## config.mk

```make
export PLATFORM = asap7
export DESIGN_NAME = an_encoder_seq
export DESIGN_NICKNAME = d
export VERILOG_FILES = /design/src/rtl/an_code_pkg.sv /design/src/rtl/an_shift_add_core.sv /design/src/rtl/an_encoder_seq.sv
export SDC_FILE = /design/constraint.sdc
export NUM_CORES = 1
export LEC_CHECK = 0
export BUFFER_PORTS_ARGS = -buffer_cell BUFx2_ASAP7_75t_R
export CAP_MARGIN = 40
export CORE_MARGIN = 1.5
export CORE_UTILIZATION = 40
export CORNER = BC
export DETAILED_ROUTE_END_ITERATION = 8
export GPL_TIMING_DRIVEN = 0
export PLACE_DENSITY = 0.56
export SLEW_MARGIN = 20
export SYNTH_ARGS = -nofsm -noshare
export SYNTH_HDL_FRONTEND = slang
export SYNTH_SLANG_ARGS = --single-unit
export TNS_END_PERCENT = 30
```

## constraint.sdc

```tcl
# times in ps, capacitances in fF
create_clock -name clk -period 360 [get_ports clk]
set_clock_uncertainty 5 [all_clocks]
set_input_delay 72 -clock clk [delete_from_list [all_inputs] [get_ports clk]]
set_output_delay 72 -clock clk [all_outputs]
set_load 0.5 [all_outputs]
```

## src/rtl/an_code_pkg.sv

```systemverilog
// Shared constants, FSM state type and reference codeword function for the AN-code encoder.
package an_code_pkg;
  localparam int A    = 37;
  localparam int A_W  = 6;
  localparam int N_W  = 12;
  localparam int AN_W = 18;

  localparam int IDX_W = $clog2(A_W);
  localparam int EP_W  = $clog2(AN_W);

  localparam logic [A_W-1:0] A_VEC = A_W'(A);

  typedef enum logic [1:0] {IDLE, MUL, DONE} state_t;

  function automatic logic [AN_W-1:0] an_ref(input logic [N_W-1:0] n);
    return AN_W'(A) * AN_W'(n);
  endfunction
endpackage

```

## src/rtl/an_shift_add_core.sv

```systemverilog
// Iterative shift-add multiplier: one bit of A per clock, LSB first, starting on a start strobe.
module an_shift_add_core
  import an_code_pkg::*;
(
  input  logic            clk,
  input  logic            rst_n,
  input  logic            start,
  input  logic [N_W-1:0]  n_in,
  output logic [AN_W-1:0] sum,
  output logic            last,
  output logic [N_W-1:0]  mcand
);
  logic [N_W-1:0]   n_reg;
  logic [AN_W-1:0]  acc_reg;
  logic [IDX_W-1:0] idx_reg;
  logic             run_reg;
  logic [AN_W-1:0]  terms [A_W];

  // Partial products are fixed by A, so only the set bits produce a shifted copy of N.
  generate
    for (genvar gi = 0; gi < A_W; gi++) begin : g_term
      assign terms[gi] = A_VEC[gi] ? (AN_W'(n_reg) << gi) : '0;
    end
  endgenerate

  assign sum   = acc_reg + terms[idx_reg];
  assign last  = run_reg && (idx_reg == IDX_W'(A_W - 1));
  assign mcand = n_reg;

  always_ff @(posedge clk) begin
    if (!rst_n) begin
      n_reg   <= '0;
      acc_reg <= '0;
      idx_reg <= '0;
      run_reg <= 1'b0;
    end else if (start) begin
      n_reg   <= n_in;
      acc_reg <= '0;
      idx_reg <= '0;
      run_reg <= 1'b1;
    end else if (run_reg) begin
      acc_reg <= sum;
      if (last) run_reg <= 1'b0;
      else      idx_reg <= idx_reg + IDX_W'(1);
    end
  end
endmodule

```

## src/rtl/an_encoder_seq.sv

```systemverilog
// Sequential AN-code encoder (AN = A*N) with valid/ready handshakes on both sides.
// Optional single-error injection is enabled by defining AN_ENC_FAULT_INJ_EN.
module an_encoder_seq
  import an_code_pkg::*;
(
  input  logic            clk,
  input  logic            rst_n,
  input  logic            in_valid,
  output logic            in_ready,
  input  logic [N_W-1:0]  N_in,
  output logic            out_valid,
  input  logic            out_ready,
  output logic [AN_W-1:0] AN_out,
  output logic            busy
`ifdef AN_ENC_FAULT_INJ_EN
  ,
  input  logic            err_en,
  input  logic            err_sign,
  input  logic [EP_W-1:0] err_pos
`endif
);
  generate
    if (AN_W < N_W + A_W) begin : g_bad_an_w
      $error("AN_W must be at least N_W + A_W");
    end
    if ((A % 2) == 0 || A <= 1) begin : g_bad_a
      $error("A must be odd and greater than 1");
    end
    if (A < (1 << (A_W - 1)) || A >= (1 << A_W)) begin : g_bad_a_w
      $error("A_W must be the exact bit width of A");
    end
  endgenerate

  state_t          state;
  logic            start;
  logic [AN_W-1:0] core_sum;
  logic            core_last;
  logic [N_W-1:0]  core_mcand;
  logic [AN_W-1:0] coded;

  assign start = (state == IDLE) && in_valid && in_ready;

  an_shift_add_core u_core (
    .clk   (clk),
    .rst_n (rst_n),
    .start (start),
    .n_in  (N_in),
    .sum   (core_sum),
    .last  (core_last),
    .mcand (core_mcand)
  );

`ifdef AN_ENC_FAULT_INJ_EN
  logic            err_en_reg;
  logic            err_sign_reg;
  logic [EP_W-1:0] err_pos_reg;
  logic [AN_W-1:0] inj;

  always_ff @(posedge clk) begin
    if (!rst_n) begin
      err_en_reg   <= 1'b0;
      err_sign_reg <= 1'b0;
      err_pos_reg  <= '0;
    end else if (start) begin
      err_en_reg   <= err_en;
      err_sign_reg <= err_sign;
      err_pos_reg  <= err_pos;
    end
  end

  // Positions beyond the codeword width inject nothing; add/subtract wrap modulo 2^AN_W.
  always_comb begin
    inj = '0;
    if (err_en_reg && (32'(err_pos_reg) < AN_W)) inj = AN_W'(1) << err_pos_reg;
    coded = err_sign_reg ? (core_sum - inj) : (core_sum + inj);
  end
`else
  assign coded = core_sum;
`endif

  always_ff @(posedge clk) begin
    if (!rst_n) begin
      state     <= IDLE;
      AN_out    <= '0;
      out_valid <= 1'b0;
      busy      <= 1'b0;
      in_ready  <= 1'b1;
    end else begin
      case (state)
        IDLE: begin
          if (in_valid && in_ready) begin
            state    <= MUL;
            in_ready <= 1'b0;
            busy     <= 1'b1;
          end
        end
        MUL: begin
          if (core_last) begin
            state     <= DONE;
            AN_out    <= coded;
            out_valid <= 1'b1;
          end
        end
        DONE: begin
          if (out_ready) begin
            state     <= IDLE;
            out_valid <= 1'b0;
            busy      <= 1'b0;
            in_ready  <= 1'b1;
          end
        end
        default: begin
          state     <= IDLE;
          out_valid <= 1'b0;
          busy      <= 1'b0;
          in_ready  <= 1'b1;
        end
      endcase
    end
  end

  // The pre-injection product must always equal the reference codeword.
  a_product: assert property (@(posedge clk) disable iff (!rst_n)
    core_last |-> (core_sum == an_ref(core_mcand)));
endmodule

```

Word-level counts from Yosys, hierarchy flattened --
Index checks and enable logic that the tools add are counted.
Operators by class: reduce and logical (&&, ||, !) cells 11, shifts and indexed selects 0, bitwise operators 5, magnitude comparators 1, divide/modulo/power cells 0, equal/unequal tests 6, mux-type cells 18, add/sub/neg operators 2, $mul 0
Operators by type and width (number):
- binary-select mux 18 bit (select 3 bit) | 1
- two-way mux 18 bit | 2
- adder 18 bit | 1
- one-hot mux 1 bit (3 select lines) | 3
- AND reduction 3 bit | 3
- two-way mux 1 bit | 8
- two-way mux 2 bit | 3
- one-hot mux 2 bit (3 select lines) | 1
- >= comparator 4 bit, second input constant | 1
- logical AND 1 bit | 4
- != test 2 bit, second input constant | 2
- inverter 1 bit | 4
- inverter 3 -> 4 bit | 1
- AND reduction 2 bit | 2
- adder 3 x 1 -> 3 bit, second input constant | 1
- equality test 3 bit, second input constant | 1
- equality test 2 x 1 -> 1 bit, second input constant | 1
- equality test 2 bit, second input constant | 1
- logical NOT 2 bit | 1
- != test 2 x 1 -> 1 bit, second input constant | 1
- OR reduction 2 bit | 1
Word-level totals: ROM bits 0, memories 0, output and inout bits 21, bits in latches 0, bits in registers 57, logic and storage cells 52, RAM bits 0

Longest topological paths before layout --
Gate-level depths: netlist (run 1).
depth in word-level cells 5, gate-level depth with buffers 11, depth with buffers taken out 9

Hierarchy --
Synthesis (run 1) repeated with hierarchy kept, for this count alone.
Unflattened totals: cell total of the unflattened synthesis 502, area total of the unflattened synthesis 62.694 sq um
Modules (own cells, without submodules):
- an_shift_add_core | area an instance 48.129 sq um, cells each 394, seq. area each 9.914 sq um, times used 1
- an_encoder_seq | area an instance 14.565 sq um, cells each 108, seq. area each 6.707 sq um, times used 1

Worst setup path before layout (run 1) --
No wires, ideal clock.
path type register to register, start point register u_core.idx_reg[2], end point register AN_out[17], path slack 78.8 ps, cell stages (with the launch flop) 11, path buffers 1, library setup time 15.1 ps, data arrival time 261.2 ps, period minus slack after synthesis 281.2 ps, required time 339.9 ps, cells stage by stage DFFHQNx1 -> BUFx12f -> OR2x6 -> OR3x1 -> AO221x1 -> OA211x2 -> OR4x1 -> OA211x2 -> OA21x2 -> XOR2x2 -> OA21x2
Between the ends: longest elaborated chain between the ends 5
RTL lines:
- start, declared | RTL line an_shift_add_core.sv:15 | logic [IDX_W-1:0] idx_reg;
- start signal, assigned | RTL line an_shift_add_core.sv:44 | else idx_reg <= idx_reg + IDX_W'(1);
- inverter 3 -> 4 bit (implied by the code) | RTL line an_shift_add_core.sv:26 | assign sum = acc_reg + terms[idx_reg];
- binary-select mux 18 bit (select 3 bit) | RTL line an_shift_add_core.sv:26
- two-way mux 18 bit (implied by the code) (2 in series) | RTL line an_shift_add_core.sv:26
- adder 18 bit | RTL line an_shift_add_core.sv:26
- end signal, assigned | RTL line an_encoder_seq.sv:100 | AN_out <= coded;
- end, declared | RTL line an_encoder_seq.sv:13 | output logic [AN_W-1:0] AN_out,
Several ways; a longest one is shown, not always the timed one. The select of a mux whose other input is x is not followed. A chain may end at the register's enable or synchronous reset.

Worst setup path after layout (run 1) --
start point register u_core.idx_reg[1], end point register AN_out[15]
Same word-level chain as after synthesis.

==> flow_metrics.env, run 1 <==
export IMPL_grt_pass1_wl_mm=1.95
export IMPL_start_util=0.410
export IMPL_synth_area_leaders="DFFHQNx1 28%, OA211x2 9.3%, NAND2x1 6.8%"
export IMPL_status="finished clean"
export IMPL_p_per_area_nw_per_um2=9370
export IMPL_maxSlewViolCount=0
export IMPL_drive_gt1_frac=0.502
export IMPL_synth_nets=477
export IMPL_tns_ps=0
export IMPL_place_hpwl_um=975
export IMPL_final_setup_viol_count=0
export IMPL_via_per_inst=6.95
export IMPL_first_iter_violations=80
export IMPL_ys_types=45
export IMPL_final_util=0.455
export IMPL_grt_pass1_vias=3795
export IMPL_die_area_um2=229
export IMPL_htreeDepth=3
export IMPL_critPathMaxFanout=10
export IMPL_coreArea_um2=144
export IMPL_hold_class="reg -> reg"
export IMPL_rows=44
export IMPL_nets=524
export IMPL_ys_seq_area_frac=0.282
export IMPL_p_leak_nw=46.3
export IMPL_hold_viol=0
export IMPL_reg2regPathDepth=10
export IMPL_drcViolationCount=0
export IMPL_syn_avg_cell_area_um2=0.128
export IMPL_cts_buffer_depth=2
export IMPL_place_congestion=0.520
export IMPL_ff2ff_setup_slack_ps=66
export IMPL_grt_setup_unrepaired="false"
export IMPL_insertion_delay_ps=46
export IMPL_firstDrtPassIters=3
export IMPL_worstMarginPinSlew_ps=45.9
export IMPL_synth_top_area_frac=0.282
export IMPL_numCtsBuffers=9
export IMPL_grt_ovfl_total=0
export IMPL_endpoint="AN_out[15]"
export IMPL_postCtsSetupBuffers=0
export IMPL_io_pins=37
export IMPL_cts_tree="done"
export IMPL_total_power_mw=0.613
export IMPL_root_buffer="BUFx4"
export IMPL_mostFrequentLayoutCells="57 x DFFHQNx1, 52 x BUFx2, 47 x INVx1, 47 x OA211x2, 46 x NAND2x1"
export IMPL_reg2reg_from="u_core.idx_reg[1]"
export IMPL_diodes=0
export IMPL_wl_per_cell_um=2.08
export IMPL_crit_type="reg -> reg"
export IMPL_netlist_top_cell_by_area="DFFHQNx1"
export IMPL_r2r_end="AN_out[15]"
export IMPL_yosys_warnings=1
export IMPL_final_common_cell="DFFHQNx1"
export IMPL_clock_sinks=57
export IMPL_cts_resized=0
export IMPL_fmax_mhz=3400
export IMPL_cp_startpoint="u_core.idx_reg[1]"
export IMPL_relSlewSlack=0.857
export IMPL_clk_pin_slew_worst_paths_ps=15
export IMPL_netlist_instances=461
export IMPL_fin_crit_ps=294
export IMPL_fp_dieW_um=15.1
export IMPL_wirelength_mm=1.25
export IMPL_irDropWorstVdd_mv=2.00
export IMPL_arrival_ps=327
export IMPL_die_h_um=15.1
export IMPL_cts_hold_buf=0
export IMPL_via_count=4155
export IMPL_crit_path_end_kind="register"
export IMPL_syn_to_final_growth_pct=11.1
export IMPL_ant_nets=0
export IMPL_crit_required_ps=393
export IMPL_portBuffers=36
export IMPL_start_kind="register"
export IMPL_grt_total_usage=0.0673
export IMPL_grt_start_max_net_pins=11
export IMPL_netlist_area_um2=58.9
export IMPL_ys_ff_latch=57
export IMPL_drv_cap=0
export IMPL_fin_crit_sh=0.816
export IMPL_dp_cells=585
export IMPL_fill_cells=777
export IMPL_final_cell_count_no_fill=598
-- synthesized netlist by cell type (all sizes together) --
cell type   n
AND2       32
AND3       22
AND4        8
AO21        9
AO211       9
AO22        3
AO221       6
AO31        1
AO32        2
AOI21       4
AOI211      2
AOI22       4
BUF        26
DFFHQN     57
INV        48
MAJ        11
NAND2      48
NAND3       4
NOR2       15
NOR3        3
OA21       23
OA211      47
OA22        3
OA31        2
OAI21       5
OAI22       1
OR2        18
OR3        15
OR4         3
XNOR2      22
XOR2        8
-- report_power, final --
group          total, mW  internal [mW]  switching [mW]
clock              0.167         0.0829          0.0840
combinational      0.172         0.0883          0.0839
sequential         0.274          0.259          0.0151
-- layout make-up --
type	count	area, um^2	area share
Inverter	48	2.14	0.0328
Timing Repair Buffer	36	2.62	0.0401
Multi-Input combinational cell	330	37.6	0.575
Tap cell	88	2.57	0.0392
Sequential cell	57	16.6	0.254
Buffer	26	2.49	0.0381
Clock buffer	13	1.34	0.0205
-- metal layers --
layer  up-vias  routed length (um)  GRT usage
M7           -                   0          0
M6           0                   0          0
M5           0                  24     0.0193
M4          24                  68     0.0185
M3         164                 577      0.126
M2        2284                 573      0.163
M1        1683                   -          -
-- how the worst min path moves through the flow --
stage / from / endpoint / slack (ps) / cells past startpoint
after global routing: in_ready / in_ready / 37 / 1
after CTS: in_ready / in_ready / 36 / 1
final: in_ready / in_ready / 36 / 1
after detailed placement: in_ready / in_ready / 35 / 1
after floorplan: in_ready / in_ready / 33 / 1
after global placement: in_ready / in_ready / 35 / 1
-- critical path, stage by stage (launching register included) --
cell      delay [ps]
DFFHQNx1          54
BUFx6f            25
BUFx3             21
AND2x2            22
AOI22x1           18
XNOR2x2           33
OA211x2           25
AOI211x1          11
AO221x1           31
AND4x1            24
OR3x1             11
-- logic make-up (layout without fill, tap and decap cells) --
family / Yosys count / in the layout / share of synthesized area
fa+ha+maj: 11 / 11 / 0.0245
xor+xnor: 30 / 30 / 0.0827
buf+inv: 74 / 123 / 0.0787
flops: 57 / 57 / 0.282
compound gates: 121 / 121 / 0.263
simple gates: 168 / 168 / 0.269
-- stage by stage --
stage | cell area (um^2) | hold WS [ps] | setup WS [ps]
floorplan | 58.9 | 33.3 | 78.8
finish | 65.4 | 35.6 | 66.1
global placement | 64.1 | 34.6 | 63.8
global route | 65.4 | 36.8 | 56.7
CTS | 65.4 | 35.5 | 67.7
detailed placement | 64.1 | 35.1 | 63.7
Note: power is estimated with default switching activity, not from simulation.
==> inputs of run 2 (changes only) <==
- ABC_AREA: not set -> 1
- PLACE_DENSITY: 0.56 -> 0.58
- clock period: 360 -> 270 ps (I/O delays scaled with it)
==> flow_metrics.env, run 2 <==
export IMPL_wirelength_mm=1.20
export IMPL_via_count=4199
export IMPL_start_util=0.411
export IMPL_relSlewSlack=0.806
export IMPL_route_m4_wl_um=66
export IMPL_wirelength_m2_um=471
export IMPL_syn_avg_cell_area_um2=0.118
export IMPL_mostFrequentLayoutCells="76 x INVx1, 57 x DFFHQNx1, 57 x AOI21x1"
export IMPL_fp_dieW_um=15.2
export IMPL_critPathMaxFanout=7
export IMPL_io_pins=37
export IMPL_synth_top_cells_by_count="77 x INVx1, 57 x AOI21x1, 57 x DFFHQNx1, 54 x NOR2x1, 53 x AO21x1"
export IMPL_crit_path_end_kind="register"
export IMPL_reg2reg_from="u_core.idx_reg[1]"
export IMPL_netlist_area_um2=59.1
export IMPL_ff2ff_setup_slack_ps=0.2
export IMPL_hold_viol=0
export IMPL_cp_startpoint="u_core.idx_reg[1]"
export IMPL_ant_nets=0
export IMPL_coreArea_um2=144
export IMPL_crit_type="reg -> reg"
export IMPL_grt_pass1_vias=4047
export IMPL_cts_tree="done"
export IMPL_p_leak_nw=47.5
export IMPL_cts_buffer_depth=2
export IMPL_ys_ff_latch=57
export IMPL_grt_total_usage=0.0666
export IMPL_crit_required_ps=302
export IMPL_hp_start="N_in[1]"
export IMPL_p_per_area_nw_per_um2=14600
export IMPL_grt_pass1_wl_mm=1.95
export IMPL_fill_cells=781
export IMPL_maxSlewViolCount=0
export IMPL_insertion_delay_ps=47
export IMPL_drcViolationCount=0
export IMPL_numCtsBuffers=9
export IMPL_start_kind="register"
export IMPL_place_congestion=0.530
export IMPL_ys_seq_area_frac=0.281
export IMPL_arrival_ps=302
export IMPL_netlist_top_cell_by_area="DFFHQNx1"
export IMPL_yosys_warnings=1
export IMPL_nets=590
export IMPL_htreeDepth=3
export IMPL_grt_setup_unrepaired="true"
export IMPL_synth_area_leaders="DFFHQNx1 28%, AOI21x1 11%, NOR2x1 8.0%"
export IMPL_wl_per_cell_um=1.79
export IMPL_syn_to_final_growth_pct=18.2
export IMPL_firstDrtPassIters=2
export IMPL_fmax_mhz=3710
export IMPL_critPathSlowestCell="DFFHQNx1"
export IMPL_drv_cap=0
export IMPL_place_hpwl_um=970
export IMPL_via_per_inst=6.30
export IMPL_critical_path_most_common_cell="OAI21x1"
export IMPL_fin_crit_ps=270
export IMPL_drive_gt1_frac=0.316
export IMPL_first_iter_violations=55
export IMPL_r2r_end="u_core.acc_reg[16]"
export IMPL_synth_top_area_frac=0.281
export IMPL_dp_cells=625
export IMPL_synth_nets=517
export IMPL_max_stage_delay_ps=38
export IMPL_root_buffer="BUFx4"
export IMPL_final_setup_viol_count=0
export IMPL_die_area_um2=230
export IMPL_synth_flop_cell="DFFHQNx1"
export IMPL_path_cells="BUFx6f > NAND2x2 > BUFx6f > BUFx12f > OAI21x1 > NAND3x1 > AND2x2 > OAI21x1 > NAND2x1 > AOI21x1 > OAI21x1 > XOR2x2 > AOI21x1"
export IMPL_worstMarginPinSlew_ps=62.0
export IMPL_reg2regPathDepth=13
export IMPL_fin_crit_sh=0.999
export IMPL_die_h_um=15.2
export IMPL_cts_hold_buf=0
export IMPL_netlist_instances=501
export IMPL_rows=44
export IMPL_hold_class="in -> reg"
export IMPL_yosysMostFrequentCell="INVx1"
export IMPL_wl_m3_um=639
export IMPL_ys_types=33
export IMPL_final_common_cell="INVx1"
export IMPL_irDropWorstVdd_mv=3.28
export IMPL_endpoint="u_core.acc_reg[16]"
export IMPL_final_util=0.486
export IMPL_synth_async_sr_flop_share=0
export IMPL_status="finished clean"
export IMPL_portBuffers=36
export IMPL_grt_ovfl_total=0
export IMPL_final_cell_count_no_fill=667
export IMPL_grt_start_max_net_pins=11
export IMPL_clk_pin_slew_worst_paths_ps=15
export IMPL_diodes=0
export IMPL_clock_sinks=57
export IMPL_worstHoldPathCells=2
[run 2: changes by cell type after synthesis, moves of 14 or more]
cell,previous run,this run
AND2x2,31,10
OAI21x1,5,25
XNOR2x2,19,2
OA211x2,47,1
OR2x2,17,3
INVx1,47,77
AOI21x1,4,57
NOR2x1,14,54
OA21x2,23,7
AO21x1,9,53
[run 2: cells by family after synthesis]
family,count (synthesis),share of synthesized area
simple gates,161,0.271
compound gates,159,0.291
flops,57,0.281
buf+inv,101,0.0950
xor+xnor,20,0.0548
fa+ha+maj,3,0.00666
[run 2: worst min path at each step]
| stage | end | slack, ps |
|---|---|---|
| global route | u_core.mcand[7] | 10 |
| floorplan | in_ready | 30 |
| detailed placement | in_ready | 32 |
| finish | u_core.mcand[1] | 13 |
| CTS | u_core.mcand[1] | 12 |
| global placement | in_ready | 31 |
[run 2: through the flow]
stage | hold slack, ps | total power, mW | cell area (um^2) | TNS [ps] | worst slack [ps]
finish | 13.2 | 1.02 | 69.8 | 0 | 0.247
global placement | 31.4 | 0.734 | 64.3 | -30.2 | -5.27
global route | 10.1 | 1.06 | 69.8 | -123 | -11.0
floorplan | 30.3 | 0.695 | 59.1 | 0 | 13.2
CTS | 11.5 | 1.01 | 66.6 | -2.54 | -1.14
detailed placement | 32.0 | 0.737 | 64.3 | -58.4 | -9.46
[run 2: cell type report]
type	count	area, um^2	share of cell area
Tap cell	88	2.57	0.0367
Inverter	84	3.86	0.0553
Clock inverter	1	0.0729	0.00104
Timing Repair Buffer	62	5.13	0.0735
Sequential cell	57	16.6	0.238
Clock buffer	15	1.72	0.0246
Buffer	17	1.81	0.0259
Multi-Input combinational cell	343	38.1	0.545
[run 2: worst max-delay path, delay by kind of cell (launching register included)]
family / cells / cell delay [ps]
flip-flops: 1 / 38
AND/OR/NAND/NOR: 4 / 73
AO/OA/AOI/OAI: 5 / 60
XOR/XNOR: 1 / 25
buffers and inverters: 3 / 53
[run 2: metal layers]
layer,GRT usage,vias up,share of wire
M7,0,-,0
M6,0,0,0
M5,0.0133,0,0.017
M4,0.0242,28,0.055
M3,0.143,124,0.53
M2,0.140,2298,0.39
M1,-,1749,-
[run 2: timing repair]
action,in CTS,in global routing
pin swaps,2,33
setup endpoints to repair,12,18
hold endpoints to repair,0,0
setup buffers,4,22
cloned,0,0
resized for setup,3,22
[run 2: report_power, final]
part / internal (mW) / switching (mW)
Clock: 0.153 / 0.122
Sequential: 0.368 / 0.0309
Combinational: 0.141 / 0.207
==> inputs of run 3 (changes only) <==
- SETUP_SLACK_MARGIN: not set -> 2.0
==> flow_metrics.env, run 3 (synthesis results as in run 2) <==
export IMPL_status="finished clean"
export IMPL_swShare=0.350
export IMPL_via_per_inst=6.38
export IMPL_first_iter_violations=66
export IMPL_grt_pass1_wl_mm=1.97
export IMPL_crit_path_end_kind="register"
export IMPL_start_kind="register"
export IMPL_drcViolationCount=0
export IMPL_die_h_um=15.2
export IMPL_clock_sinks=57
export IMPL_final_util=0.484
export IMPL_fill_cells=791
export IMPL_wirelength_mm=1.22
export IMPL_wl_m3_um=659
export IMPL_cts_hold_buf=0
export IMPL_grt_setup_unrepaired="true"
export IMPL_irDropWorstVdd_mv=3.28
export IMPL_drv_cap=0
export IMPL_nets=593
export IMPL_fp_dieW_um=15.2
export IMPL_worstMarginPinSlew_ps=63.8
export IMPL_coreArea_um2=144
export IMPL_route_m4_wl_um=63
export IMPL_seqPwrFrac=0.390
export IMPL_dpl_cell_area_um2=64.3
export IMPL_mostFrequentLayoutCells="76 x INVx1, 57 x DFFHQNx1, 57 x AOI21x1"
export IMPL_fin_crit_ps=269
export IMPL_place_congestion=0.530
export IMPL_internal_power_mw=0.666
export IMPL_fmax_mhz=3720
export IMPL_clk_pin_slew_worst_paths_ps=15
export IMPL_firstDrtPassIters=3
export IMPL_cts_buffer_depth=2
export IMPL_grt_total_usage=0.0672
export IMPL_wirelength_m2_um=478
export IMPL_drive_gt1_frac=0.314
export IMPL_fin_crit_sh=0.996
export IMPL_critPathMaxFanout=6
export IMPL_multiInputGateArea_um2=37.7
export IMPL_htreeDepth=3
export IMPL_final_setup_viol_count=0
export IMPL_root_buffer="BUFx4"
export IMPL_io_pins=37
export IMPL_place_hpwl_um=970
export IMPL_die_area_um2=230
export IMPL_start_util=0.411
export IMPL_cts_tree="done"
export IMPL_ant_nets=0
export IMPL_crit_required_ps=302
export IMPL_via_count=4273
export IMPL_p_sw_mw=0.359
export IMPL_hold_class="in -> reg"
export IMPL_grt_start_max_net_pins=11
export IMPL_diodes=0
export IMPL_register_area_um2=16.6
export IMPL_p_per_area_nw_per_um2=14700
export IMPL_fin_area_um2=69.6
export IMPL_relSlewSlack=0.801
export IMPL_grt_ovfl_total=0
export IMPL_rows=44
export IMPL_numCtsBuffers=9
export IMPL_combinationalPowerShare=0.341
export IMPL_pwr_share_clk=0.269
export IMPL_syn_to_final_growth_pct=17.7
export IMPL_arrival_ps=301
export IMPL_crit_type="reg -> reg"
export IMPL_portBuffers=36
export IMPL_maxSlewViolCount=0
export IMPL_hold_viol=0
export IMPL_grt_pass1_vias=4129
export IMPL_wl_per_cell_um=1.82
export IMPL_insertion_delay_ps=47
export IMPL_p_leak_nw=47.2
export IMPL_final_common_cell="INVx1"
-- run 3: layout make-up --
| class | count | area share |
|---|---|---|
| clock buffer | 15 | 0.0247 |
| multi-input combinational | 343 | 0.542 |
| inverter | 84 | 0.0555 |
| tap | 88 | 0.0369 |
| sequential | 57 | 0.239 |
| timing repair buffer | 65 | 0.0748 |
| clock inverter | 1 | 0.00105 |
| buffer | 17 | 0.0260 |
-- run 3: timing repair --
| action | 4_1_cts | 5_1_grt |
|---|---|---|
| gates cloned | 0 | 2 |
| pin swaps | 12 | 34 |
| gates resized for setup | 4 | 15 |
| endpoints found under the setup margin | 14 | 19 |
| setup buffers | 14 | 13 |
-- run 3: layer usage --
metal	GRT usage	vias to the layer above	part of all wire
M5	0.0133	0	0.016
M3	0.146	130	0.54
M6	0	0	0
M4	0.0242	28	0.052
M2	0.140	2358	0.39
M7	0	-	0
M1	-	1757	-
-- run 3: critical path, stage by stage, from the launching register on --
cell and delay [ps]:
DFFHQNx1 40, BUFx6f 19, INVx4 6, NAND2x2 12, BUFx6f 16, BUFx3 14
OAI21x1 10, NOR2x1 14, NAND2x2 12, NAND2x1 17, NOR2x1 17, NAND2x1 15
AOI21x1 12, OAI21x1 12, XOR2x2 25, AOI21x1 10
-- run 3: power groups by stage --
stage	clock [mW]	combinational [mW]	sequential, mW
4_1_cts	0.280	0.335	0.399
3_5_place_dp	0	0.327	0.410
5_1_grt	0.290	0.366	0.402
6_report	0.276	0.350	0.400
2_1_floorplan	0	0.290	0.405
3_3_place_gp	0	0.325	0.410
-- run 3: final timing paths --
path / startpoint / to / slack (ps) / depth (start not counted)
worst min-delay path: N_in[1] / u_core.mcand[1] / 13 / 2
worst min register to register: in_ready / in_ready / 32 / 1
worst max register to register: u_core.idx_reg[1] / u_core.acc_reg[16] / 1 / 15
worst max-delay path: u_core.idx_reg[1] / u_core.acc_reg[16] / 1 / 15
-- run 3: per-stage QoR --
| step | setup TNS, ps | setup slack, ps | total power [mW] | hold slack [ps] | cells |
|---|---|---|---|---|---|
| 3_5_place_dp | -58.4 | -9.46 | 0.737 | 32.0 | 625 |
| 2_1_floorplan | 0 | 13.2 | 0.695 | 30.3 | 501 |
| 6_report | 0 | 1.14 | 1.02 | 13.1 | 670 |
| 4_1_cts | 0 | 0.891 | 1.01 | 11.5 | 655 |
| 5_1_grt | -82.1 | -8.19 | 1.06 | 10.1 | 670 |
| 3_3_place_gp | -30.2 | -5.27 | 0.734 | 31.4 | 625 |
